**src/rtl/me_pkg.sv**
```systemverilog
// Shared types and helpers for the full-search motion-estimation scheduler.
package me_pkg;

   typedef enum logic [1:0] {
      ST_IDLE  = 2'd0,
      ST_ISSUE = 2'd1,
      ST_WAIT  = 2'd2,
      ST_DONE  = 2'd3
   } me_state_t;

   localparam int ME_MV_WIDTH = 5;

   typedef logic signed [ME_MV_WIDTH-1:0] me_offset_t;

   function automatic int num_cand(input int r);
      return (2 * r + 1) * (2 * r + 1);
   endfunction

endpackage

```
**src/rtl/me_offset_gen.sv**
```systemverilog
// Raster-order (dx,dy) generator over a +/-R window: dx sweeps -R..R, then wraps with dy+1.
module me_offset_gen #(
   parameter int MV_WIDTH = 5,
   parameter int R        = 4
) (
   input  logic                       i_clk,
   input  logic                       i_rst_n,
   input  logic                       i_init,
   input  logic                       i_advance,
   output logic signed [MV_WIDTH-1:0] o_dx,
   output logic signed [MV_WIDTH-1:0] o_dy,
   output logic                       o_last
);

   localparam logic signed [MV_WIDTH-1:0] LP_POS = MV_WIDTH'(R);
   localparam logic signed [MV_WIDTH-1:0] LP_NEG = MV_WIDTH'(-R);

   logic signed [MV_WIDTH-1:0] r_dx;
   logic signed [MV_WIDTH-1:0] r_dy;

   always_ff @(posedge i_clk or negedge i_rst_n) begin
      if (!i_rst_n) begin
         r_dx <= '0;
         r_dy <= '0;
      end else if (i_init) begin
         r_dx <= LP_NEG;
         r_dy <= LP_NEG;
      end else if (i_advance) begin
         if (r_dx == LP_POS) begin
            r_dx <= LP_NEG;
            r_dy <= r_dy + MV_WIDTH'(1);
         end else begin
            r_dx <= r_dx + MV_WIDTH'(1);
         end
      end
   end

   assign o_dx   = r_dx;
   assign o_dy   = r_dy;
   assign o_last = (r_dx == LP_POS) && (r_dy == LP_POS);

endmodule

```
**src/rtl/me_search_scheduler.sv**
```systemverilog
// Issues every candidate offset of a full-search window and tracks the minimum SAD
// together with its motion vector; pulses out_done once per pass.
module me_search_scheduler
   import me_pkg::*;
#(
   parameter int SAD_WIDTH    = 16,
   parameter int SEARCH_RANGE = 4,
   parameter int MV_WIDTH     = 5,
   parameter int CNT_WIDTH    = 9
) (
   input  logic                        in_clk,
   input  logic                        in_rst_n,
   input  logic                        in_start,
   output logic                        out_busy,
   output logic                        out_cand_valid,
   input  logic                        in_cand_ready,
   output logic signed [MV_WIDTH-1:0]  out_cand_dx,
   output logic signed [MV_WIDTH-1:0]  out_cand_dy,
   input  logic [SAD_WIDTH-1:0]        in_SAD,
   input  logic                        in_SAD_valid,
   output logic                        out_done,
   output logic [SAD_WIDTH-1:0]        out_best_SAD,
   output logic signed [MV_WIDTH-1:0]  out_best_dx,
   output logic signed [MV_WIDTH-1:0]  out_best_dy
);

   localparam int                         LP_N     = num_cand(SEARCH_RANGE);
   localparam logic [CNT_WIDTH-1:0]       LP_N_C   = CNT_WIDTH'(LP_N);
   localparam logic signed [MV_WIDTH-1:0] LP_NEG   = MV_WIDTH'(-SEARCH_RANGE);

   me_state_t r_state;
   me_state_t w_next_state;

   logic [SAD_WIDTH-1:0]       r_best_sad;
   logic signed [MV_WIDTH-1:0] r_best_dx;
   logic signed [MV_WIDTH-1:0] r_best_dy;
   logic [CNT_WIDTH-1:0]       r_res_cnt;

   logic                       w_idle;
   logic                       w_iss_fire;
   logic                       w_iss_last;
   logic signed [MV_WIDTH-1:0] w_iss_dx;
   logic signed [MV_WIDTH-1:0] w_iss_dy;
   logic                       w_res_accept;
   logic                       w_res_last;
   logic                       w_res_done;
   logic                       w_better;
   logic signed [MV_WIDTH-1:0] w_res_dx;
   logic signed [MV_WIDTH-1:0] w_res_dy;
   logic [SAD_WIDTH-1:0]       w_best_sad_nxt;
   logic signed [MV_WIDTH-1:0] w_best_dx_nxt;
   logic signed [MV_WIDTH-1:0] w_best_dy_nxt;

   assign w_idle       = (r_state == ST_IDLE);
   assign w_iss_fire   = (r_state == ST_ISSUE) && in_cand_ready;
   // Results beyond the candidate count are dropped so the minimum cannot be polluted.
   assign w_res_accept = ((r_state == ST_ISSUE) || (r_state == ST_WAIT)) &&
                         in_SAD_valid && (r_res_cnt != LP_N_C);
   assign w_better     = in_SAD < r_best_sad;
   assign w_res_done   = (r_res_cnt == LP_N_C) || (w_res_accept && w_res_last);

   me_offset_gen #(.MV_WIDTH(MV_WIDTH), .R(SEARCH_RANGE)) u_issue_gen (
      .i_clk     (in_clk),
      .i_rst_n   (in_rst_n),
      .i_init    (w_idle),
      .i_advance (w_iss_fire),
      .o_dx      (w_iss_dx),
      .o_dy      (w_iss_dy),
      .o_last    (w_iss_last)
   );

   me_offset_gen #(.MV_WIDTH(MV_WIDTH), .R(SEARCH_RANGE)) u_result_gen (
      .i_clk     (in_clk),
      .i_rst_n   (in_rst_n),
      .i_init    (w_idle),
      .i_advance (w_res_accept),
      .o_dx      (w_res_dx),
      .o_dy      (w_res_dy),
      .o_last    (w_res_last)
   );

   always_comb begin
      w_best_sad_nxt = r_best_sad;
      w_best_dx_nxt  = r_best_dx;
      w_best_dy_nxt  = r_best_dy;
      if (w_res_accept && w_better) begin
         w_best_sad_nxt = in_SAD;
         w_best_dx_nxt  = w_res_dx;
         w_best_dy_nxt  = w_res_dy;
      end
   end

   always_comb begin
      w_next_state = r_state;
      case (r_state)
         ST_IDLE:  if (in_start) w_next_state = ST_ISSUE;
         ST_ISSUE: if (w_iss_fire && w_iss_last) w_next_state = ST_WAIT;
         ST_WAIT:  if (w_res_done) w_next_state = ST_DONE;
         ST_DONE:  w_next_state = ST_IDLE;
         default:  w_next_state = ST_IDLE;
      endcase
   end

   always_ff @(posedge in_clk or negedge in_rst_n) begin
      if (!in_rst_n) begin
         r_state <= ST_IDLE;
      end else begin
         r_state <= w_next_state;
      end
   end

   // Best defaults to (-R,-R) so a window of all-maximum SADs reports the first candidate.
   always_ff @(posedge in_clk or negedge in_rst_n) begin
      if (!in_rst_n) begin
         r_best_sad   <= '1;
         r_best_dx    <= '0;
         r_best_dy    <= '0;
         r_res_cnt    <= '0;
         out_best_SAD <= '0;
         out_best_dx  <= '0;
         out_best_dy  <= '0;
      end else if (w_idle) begin
         r_best_sad <= '1;
         r_best_dx  <= LP_NEG;
         r_best_dy  <= LP_NEG;
         r_res_cnt  <= '0;
      end else begin
         r_best_sad <= w_best_sad_nxt;
         r_best_dx  <= w_best_dx_nxt;
         r_best_dy  <= w_best_dy_nxt;
         if (w_res_accept) begin
            r_res_cnt <= r_res_cnt + CNT_WIDTH'(1);
         end
         if ((r_state == ST_WAIT) && w_res_done) begin
            out_best_SAD <= w_best_sad_nxt;
            out_best_dx  <= w_best_dx_nxt;
            out_best_dy  <= w_best_dy_nxt;
         end
      end
   end

   assign out_busy       = (r_state == ST_ISSUE) || (r_state == ST_WAIT);
   assign out_cand_valid = (r_state == ST_ISSUE);
   assign out_cand_dx    = (r_state == ST_ISSUE) ? w_iss_dx : '0;
   assign out_cand_dy    = (r_state == ST_ISSUE) ? w_iss_dy : '0;
   assign out_done       = (r_state == ST_DONE);

endmodule

```
**config.mk**
```make
export PLATFORM = asap7
export DESIGN_NAME = me_search_scheduler
export DESIGN_NICKNAME = d
export VERILOG_FILES = /design/src/rtl/me_pkg.sv /design/src/rtl/me_offset_gen.sv /design/src/rtl/me_search_scheduler.sv
export SDC_FILE = /design/constraint.sdc
export NUM_CORES = 1
export LEC_CHECK = 0
export ABC_AREA = 1
export BUFFER_PORTS_ARGS = -buffer_cell BUFx2_ASAP7_75t_R
export CAP_MARGIN = 20
export CORE_MARGIN = 2
export CORE_UTILIZATION = 54
export CORNER = TC
export CTS_CLUSTER_SIZE = 16
export DETAILED_ROUTE_END_ITERATION = 6
export HOLD_SLACK_MARGIN = 6.0
export PLACE_DENSITY = 0.87
export SYNTH_ARGS = -nofsm -noshare
export SYNTH_HDL_FRONTEND = slang
export SYNTH_SLANG_ARGS = --single-unit
```
**constraint.sdc**
```tcl
# times in ps, capacitances in fF
create_clock -name in_clk -period 325 [get_ports in_clk]
set_clock_uncertainty 10 [all_clocks]
set_input_delay 32.5 -clock in_clk [delete_from_list [all_inputs] [get_ports in_clk]]
set_output_delay 32.5 -clock in_clk [all_outputs]
set_load 2 [all_outputs]
```
==> impl_metrics.yaml, run 1 <==
placement:
  post_dp_cell_area_sq_um: 89.55
  place.port_buffers: 59
  hpwl_mm: 1.161
  placed_cells: 808
  place.gp.congestion: 0.5584
outcome:
  status: "finished clean"
cts:
  cts_tree: "done"
  cts_root_buffer: "BUFx4"
  cts_sinks: 83
  clk_pin_slew_ps: 25
  cts_buffer_depth: 2
  numCtsBuffers: 9
  cts_max_level: 3
  clk_latency_ps: 65
synthesis:
  synth_seq_cells: 83
  synthDistinctLibCells: 34
  ys_warn_count: 1
  synthArstFlopShare_pct: 100.0
  synth_ff_type: "DFFASRHQNx1"
  synth_area_per_cell_sq_um: 0.1365
  mappedNetlistArea_sq_um: 77.26
  syn_inst: 566
  ys_seq_area_share_pct: 40.72
finish:
  n_antenna_cell: 0
  final_nets: 774
  syn2layout_area_growth_pct: 20.27
  final_common_cell: "INVx1"
  fin_cells: 841
  layout-drive-gt1-share_pct: 25.17
  fill_cells: 694
  mostFrequentLayoutCells: "INVx1, DFFASRHQNx1, TIEHIx1"
  fin_area_sq_um: 92.92
  utilization_pct: 67.37
setup_path:
  crit_chain: "INVx2 > NAND2x2 > NAND2x2 > NAND2x2 > INVx2 > OAI21x1 > NOR2x2 > NAND2x2 > BUFx4f > NOR3x1 > OAI21x1 > NAND2x1"
  max_stage_delay_ps: 75
  regToRegSetupSlack_ps: 5
  crit_path_end_kind: "register"
  path_depth: 12
  crit_start: "r_state[0]"
  startpoint_type: "register"
  path_buf_inv: 3
  cp_max_fo: 7
  crit_arrival_ps: 356
  r2r_cells: 12
  path_common_cell: "NAND2x2"
  crit_required_ps: 361
  cp_top_family: "simple AND/OR/NAND/NOR gates"
  r2r-start: "r_state[0]"
  path_class: "reg -> reg"
  crit_slowest_cell: "DFFASRHQNx1"
sta:
  worstMarginPinSlew_ps: 133.7
  period_minus_slack_ps: 319.6
  finalHoldViolCount: 0
  maxSlewViolCount: 0
  maxSlewHeadroom_pct: 58.22
  timing.final.crit_share_pct: 98.35
  setup_viol: 0
  rsz0062_at_grt: "yes"
  max_freq_mhz: 3129
floorplanning:
  num_rows: 43
  die_w_microns: 15.96
  start_util_pct: 56.01
  die_h_microns: 15.96
  die-area_sq_um: 254.8
  pin_count: 60
  core_sq_um: 137.9
job:
  drv_cap: 0
grt:
  grt_max_degree: 33
  grt_overflow: 0
  globalRouteTotalUtil_pct: 7.425
  grt_pass1_wl_mm: 2.559
  grt_pass1_vias: 5368
pwr:
  power_leakage_nw: 72.82
  irDropWorstVdd_v: 0.005505
  powerDensity_nw_per_um2: 13440
route:
  wirelength_mm: 1.561
  vias: 5591
  wl_per_cell_microns: 1.856
  ant_nets: 0
  vias_per_cell: 6.648
  dr.pass1.iters: 3
  drc_errors: 0
  drt_iter0_drc: 125
min_path:
  hp-start: "in_SAD[4]"
  min_path_cells: 5
  holdCritPathClass: "in -> reg"
## power breakdown
part / internal (mW) / total, mW / switching [mW]
combinational: 0.274 / 0.667 / 0.393
sequential: 0.353 / 0.410 / 0.0568
clock: 0.0732 / 0.172 / 0.0986
total: 0.701 / 1.25 / 0.548
## worst reg2reg max path, stage by stage, from the launching register on
cell	delay, ps
DFFASRHQNx1	75
INVx2	20
NAND2x2	14
NAND2x2	17
NAND2x2	13
INVx2	12
OAI21x1	26
NOR2x2	19
NAND2x2	15
BUFx4f	31
NOR3x1	21
OAI21x1	15
NAND2x1	13
## area by class of cell
| cell class | count | area [sq um] | share of cell area [%] |
|---|---|---|---|
| clock buffer | 11 | 1.268 | 1.365 |
| clock inverter | 2 | 0.1604 | 0.1726 |
| inverter | 97 | 4.287 | 4.613 |
| multi-input combinational | 364 | 39.57 | 42.59 |
| sequential | 83 | 31.46 | 33.86 |
| tap | 86 | 2.508 | 2.699 |
| tie | 83 | 3.630 | 3.907 |
| timing repair buffer | 115 | 10.03 | 10.80 |
## routing by layer
layer,track usage (%),vias to the layer above,wire (microns)
M7,0,-,0
M6,0,0,0
M5,2.319,0,48
M4,1.810,55,153
M3,16.30,342,838
M2,15.47,3080,520
M1,-,2114,-
## through the flow
| step | hold WS [ps] | power, mW | setup WS [ps] | setup TNS [ps] |
|---|---|---|---|---|
| 2_1_floorplan | -4.168 | 0.9330 | -15.14 | -569.4 |
| 3_3_place_gp | 52.26 | 1.050 | 10.28 | 0 |
| 3_5_place_dp | 55.25 | 1.065 | 5.795 | 0 |
| 4_1_cts | 6.484 | 1.234 | 4.040 | 0 |
| 5_1_grt | 6.770 | 1.295 | -7.641 | -96.48 |
| 6_report | 7.567 | 1.249 | 5.359 | 0 |
## sequential cells by signal, indices dropped and copies added, names as in the netlist
| register | cells |
|---|---|
| out_best_dy | 5 |
| out_best_SAD | 16 |
| r_best_dx | 5 |
| u_issue_gen.o_dx | 5 |
| u_issue_gen.o_dy | 5 |
| out_best_dx | 5 |
| u_result_gen.o_dx | 5 |
| r_best_sad | 16 |
| r_state | 2 |
| u_result_gen.o_dy | 5 |
| r_res_cnt | 9 |
| r_best_dy | 5 |
## repair_timing
item,in CTS,in global routing
setup buffers,0,8
hold buffers,11,1
gates resized for setup,0,6
endpoints found under the setup margin,0,48
endpoints found under the hold margin,42,1
## final timing paths
check	endpoint
min in group asynchronous	r_res_cnt[8]
setup / recovery	out_best_dx[1]
hold / removal	out_best_SAD[4]
hold reg to reg	out_best_SAD[7]
max in group asynchronous	r_res_cnt[5]
setup reg to reg	out_best_dx[1]
## cell families after synthesis
logic type                 Yosys count  share of synthesized area [%]
AOI/OAI and AO/OA                  141                          20.72
xor gates and xnor gates            12                          2.491
adders and majority gates            1                         0.1698
buffers and inverters              118                          8.247
DFF                                 83                          40.72
other                                1                        0.05661
and+or+nand+nor                    210                          27.59
## cell usage after synthesis, drive strengths merged, types with 2 or more instances
library cell | number | area share, %
OAI21 | 71 | 11
NOR3 | 27 | 5.6
NAND2 | 61 | 7.3
OA21 | 13 | 1.7
BUF | 21 | 2.7
OR2 | 3 | 0.34
OA211 | 2 | 0.30
AO21 | 15 | 1.7
AO32 | 2 | 0.30
DFFASRHQN | 83 | 41
INV | 97 | 5.5
NAND3 | 6 | 1.2
AND5 | 2 | 0.30
XOR2 | 12 | 2.5
AND3 | 12 | 1.4
OR3 | 30 | 3.4
NOR2 | 45 | 5.2
OR4 | 4 | 0.53
AOI21 | 34 | 5.1
AND2 | 19 | 2.2
(Power assumes the default switching activity.)
==> inputs of run 2 (changes only) <==
- REMOVE_ABC_BUFFERS: not set -> 1
==> run 2 against run 1 <==
- die area unchanged
- worst hold slack better by 2.0 ps
- via count down 0.30%
- clock-buffer cell count unchanged
- routed wire length down 0.13%
- sequential share of layout area down 0.70 points
- sequential power about the same
- flip-flop and latch count unchanged
- power up 2.5%
- cell count unchanged
- global-route usage down 0.14 points
==> impl_metrics.yaml, run 2 (same netlist as run 1, synthesis figures left out) <==
pwr:
  p_int_uw: 709.4
  power_leakage_nw: 73.43
  power_switching_uw: 570.1
  swShare_pct: 44.56
  pwr-share-clk_pct: 13.7
  pwr-share-comb_pct: 54.1
  powerDensity_nw_per_um2: 13490
  irDropWorstVdd_v: 0.006454
  seq_power_share_pct: 32.2
  finalPower_mw: 1.280
route:
  dr_wl_m3_microns: 822
  dr.pass1.iters: 4
  route.m4.wl_microns: 143
  drc_errors: 0
  vias: 5574
  drt_iter0_drc: 120
  wirelength_mm: 1.559
  wl_m2_microns: 551
  vias_per_cell: 6.628
  wl_per_cell_microns: 1.854
  ant_nets: 0
sta:
  worst_slack_ps: 5.031
  rsz0062_at_grt: "yes"
  tns_ps: 0
  worstMarginPinSlew_ps: 157.1
  timing.final.crit_share_pct: 98.45
  setup_viol: 0
  finalHoldViolCount: 0
  maxSlewHeadroom_pct: 50.90
  period_minus_slack_ps: 320.0
  maxSlewViolCount: 0
  max_freq_mhz: 3125
finish:
  final_common_cell: "INVx1"
  fin_cells: 841
  seqCellArea_sq_um: 31.46
  utilization_pct: 68.79
  multi_input_area_sq_um: 41.60
  layout-drive-gt1-share_pct: 27.15
  syn2layout_area_growth_pct: 22.82
  n_antenna_cell: 0
  top_regs: "out_best_SAD (16), r_best_sad (16), r_res_cnt (9)"
  final_nets: 772
  fill_cells: 649
  mostFrequentLayoutCells: "INVx1, DFFASRHQNx1, TIEHIx1"
setup_path:
  cp_max_fo: 6
  crit_required_ps: 362
  regToRegSetupSlack_ps: 5
  path_class: "reg -> reg"
  crit_path_end_kind: "register"
  startpoint_type: "register"
  crit_arrival_ps: 357
placement:
  placed_cells: 800
  hpwl_mm: 1.137
  place.gp.congestion: 0.5487
  place.port_buffers: 59
  dpl_worst_slack_ps: -2.735
cts:
  cts_sinks: 83
  cts_root_buffer: "BUFx4"
  cts_tree: "done"
  cts_buffer_depth: 2
  clk_latency_ps: 65
  cts_max_level: 3
  clk_pin_slew_ps: 26
  numCtsBuffers: 9
min_path:
  holdCritPathClass: "in -> reg"
grt:
  grt_max_degree: 35
  grt_pass1_wl_mm: 2.515
  grt_pass1_vias: 5298
  globalRouteTotalUtil_pct: 7.289
  grt_overflow: 0
floorplanning:
  core_sq_um: 137.9
  die_h_microns: 15.96
  die_w_microns: 15.96
  start_util_pct: 56.01
  die-area_sq_um: 254.8
  pin_count: 60
  num_rows: 43
job:
  drv_cap: 0
outcome:
  status: "finished clean"
[run 2: changes by cell type in the layout (fill, tap and decap cells not counted), moves of 2 or more]
cell,before,now
NOR3x1,26,11
NOR3x2,1,16
BUFx2,70,72
BUFx6f,11,9
[run 2: power groups by stage]
stage	logic, mW	registers [mW]	clock network [mW]
after floorplan	0.476	0.424	0
after global placement	0.613	0.420	0
after detailed placement	0.624	0.422	0
after CTS	0.635	0.413	0.176
after global routing	0.725	0.416	0.186
final	0.693	0.412	0.175
[run 2: area by class of cell]
| class | instances | area share (%) |
|---|---|---|
| Multi-Input combinational cell | 364 | 43.84 |
| Clock inverter | 4 | 0.3380 |
| Tie cell | 83 | 3.826 |
| Sequential cell | 83 | 33.16 |
| Inverter | 97 | 4.502 |
| Clock buffer | 11 | 1.229 |
| Timing Repair Buffer | 113 | 10.46 |
| Tap cell | 86 | 2.643 |
[run 2: final timing paths]
path,startpoint,end,cells after the start
setup / recovery,r_state[0],r_res_cnt[6],12
hold / removal,in_SAD[4],out_best_SAD[4],5
setup reg to reg,r_state[0],r_res_cnt[6],12
hold reg to reg,u_issue_gen.o_dy[1],u_issue_gen.o_dy[1],1
max in group asynchronous,in_rst_n,u_issue_gen.o_dx[1],5
min in group asynchronous,in_rst_n,r_best_sad[3],4
[run 2: critical path, cell delays in order (launching register included)]
cell and delay [ps]:
DFFASRHQNx1 78, INVx2 21, NAND2x2 13, NAND2x2 17, NAND2x2 13, INVx2 12, OAI21x1 19, BUFx6f 26
NOR2x1 18, NAND2x1 18, NOR2x1 24, OAI21x1 15, AOI21x1 14
[run 2: routing by layer]
layer  GRT usage [%]  share of wire (%)
M4             1.780                9.2
M6                 0                  0
M5             2.148                2.7
M3             15.50                 53
M7                 0                  0
M2             15.89                 35
[run 2: repair_timing]
item,4_1_cts,5_1_grt
setup endpoints to repair,1,55
cloned,0,2
endpoints found under the hold margin,46,1
setup buffers,2,9
pin swaps,0,5
hold buffers,12,1
gates resized for setup,0,32
[run 2: per-stage QoR]
step,hold slack [ps],instance area (sq um)
2_1_floorplan,-4.168,78.75
3_3_place_gp,47.17,88.49
3_5_place_dp,49.02,88.49
4_1_cts,6.148,91.02
5_1_grt,8.477,94.89
6_report,9.528,94.89
==> inputs of run 3 (changes only) <==
- CELL_PAD_IN_SITES_DETAIL_PLACEMENT: not set -> 0
- CELL_PAD_IN_SITES_GLOBAL_PLACEMENT: not set -> 1
- CORE_UTILIZATION: 54 -> 43
==> run 3 against run 2 <==
- die area up 19%
- cell count rose by 1.8%
- non-clock buffer count increased by 2
- critical path type unchanged
- largest cell class unchanged
- largest power group unchanged
- highest routed layer unchanged
==> impl_metrics.yaml, run 3 (same netlist as run 1, synthesis figures left out) <==
outcome:
  status: "finished clean"
floorplanning:
  pin_count: 60
  core_sq_um: 176.5
  die-area_sq_um: 302.9
  die_h_microns: 17.40
  num_rows: 49
  start_util_pct: 43.78
  die_w_microns: 17.40
job:
  drv_cap: 0
sta:
  setup_viol: 0
  timing.final.crit_share_pct: 97.39
  rsz0062_at_grt: "yes"
  finalHoldViolCount: 0
  period_minus_slack_ps: 316.5
  tns_ps: 0
  worstMarginPinSlew_ps: 135.6
  max_freq_mhz: 3159
  maxSlewHeadroom_pct: 57.63
  whs_ps: 8.620
  maxSlewViolCount: 0
setup_path:
  regToRegSetupSlack_ps: 8
  crit_arrival_ps: 354
  r2r_cells: 12
  crit_chain: "BUFx3 > NAND2x2 > NAND2x2 > NAND2x2 > INVx2 > OAI21x1 > BUFx6f > NOR2x1 > NAND2x1 > NOR2x1 > BUFx3 > AOI21x1"
  crit_slowest_cell: "DFFASRHQNx1"
  path_depth: 12
  path_buf_inv: 4
  crit_path_end_kind: "register"
  max_stage_delay_ps: 67
  crit_required_ps: 362
  cp_top_family: "simple AND/OR/NAND/NOR gates"
  path_common_cell: "NAND2x2"
  startpoint_type: "register"
  cp_max_fo: 6
  path_class: "reg -> reg"
placement:
  place.gp.congestion: 0.5610
  placed_cells: 816
  hpwl_mm: 1.170
  place.port_buffers: 59
finish:
  final_common_cell: "INVx1"
  mostFrequentLayoutCells: "INVx1, DFFASRHQNx1, TIEHIx1"
  fin_cells: 856
  n_antenna_cell: 0
  final_nets: 774
  top_regs: "out_best_SAD (16), r_best_sad (16), r_res_cnt (9)"
  fill_cells: 937
  syn2layout_area_growth_pct: 20.63
  layout-drive-gt1-share_pct: 25.46
  utilization_pct: 52.81
grt:
  globalRouteTotalUtil_pct: 6.447
  grt_max_degree: 29
  grt_pass1_vias: 5214
  grt_pass1_wl_mm: 2.576
  grt_overflow: 0
route:
  wirelength_mm: 1.587
  drc_errors: 0
  drt_iter0_drc: 130
  dr_wl_m3_microns: 809
  wl_m2_microns: 607
  vias: 5517
  dr.pass1.iters: 4
  ant_nets: 0
  wl_per_cell_microns: 1.854
  route.m4.wl_microns: 133
  vias_per_cell: 6.445
cts:
  cts_sinks: 83
  clk_pin_slew_ps: 26
  cts_buffer_depth: 2
  cts_tree: "done"
  clk_latency_ps: 67
  cts_max_level: 3
  cts_root_buffer: "BUFx4"
  numCtsBuffers: 9
min_path:
  holdCritPathClass: "in -> reg"
  min_path_cells: 5
pwr:
  irDropWorstVdd_v: 0.004453
  powerDensity_nw_per_um2: 13620
  power_leakage_nw: 71.67
[run 3: final cells by class]
type	count	area (sq um)	area share, %
Tap cell	98	2.858	3.066
Sequential cell	83	31.46	33.76
Multi-Input combinational cell	364	39.44	42.32
Timing Repair Buffer	115	9.623	10.33
Clock buffer	12	1.531	1.643
Clock inverter	4	0.3499	0.3755
Inverter	97	4.301	4.615
Tie cell	83	3.630	3.895
[run 3: worst paths after layout]
check,startpoint,endpoint
worst max-delay path,r_state[1],r_res_cnt[6]
worst min-delay path,in_SAD[12],out_best_SAD[12]
worst max register to register,r_state[1],r_res_cnt[6]
worst min register to register,out_best_SAD[9],out_best_SAD[9]
max in group asynchronous,in_rst_n,out_best_SAD[6]
min in group asynchronous,in_rst_n,r_best_sad[15]
[run 3: timing repair]
action	CTS	global route
gates resized for setup	0	11
setup buffers	1	5
hold endpoints to repair	52	1
setup endpoints to repair	1	53
pin swaps	0	3
hold buffers	17	1
[run 3: power breakdown]
group	internal, mW	switching (mW)	leakage [nW]
combinational	0.266	0.387	53.6
sequential	0.353	0.0586	15.7
clock	0.0947	0.109	2.40
total	0.714	0.555	71.7
[run 3: routing by layer]
layer	GRT usage, %	up-vias	share of wire, %
M7	0	-	0
M6	0	0	0
M5	1.528	0	2.3
M4	1.755	42	8.4
M3	13.42	298	51
M2	14.51	3059	38
M1	-	2118	-
[run 3: worst reg2reg max path: stages, from the launching register on]
cell and delay [ps]:
DFFASRHQNx1 67, BUFx3 29, NAND2x2 16, NAND2x2 14, NAND2x2 16, INVx2 11
OAI21x1 14, BUFx6f 26, NOR2x1 15, NAND2x1 23, NOR2x1 22, BUFx3 25
AOI21x1 11
[run 3: through the flow]
stage | power (mW) | setup slack [ps] | area, sq um
final | 1.270 | 8.484 | 93.20
after global routing | 1.323 | -3.343 | 93.20
after CTS | 1.262 | 1.757 | 92.39
after detailed placement | 1.054 | -0.6777 | 89.19
after global placement | 1.042 | 6.610 | 89.19
after floorplan | 0.9008 | -232.2 | 78.75
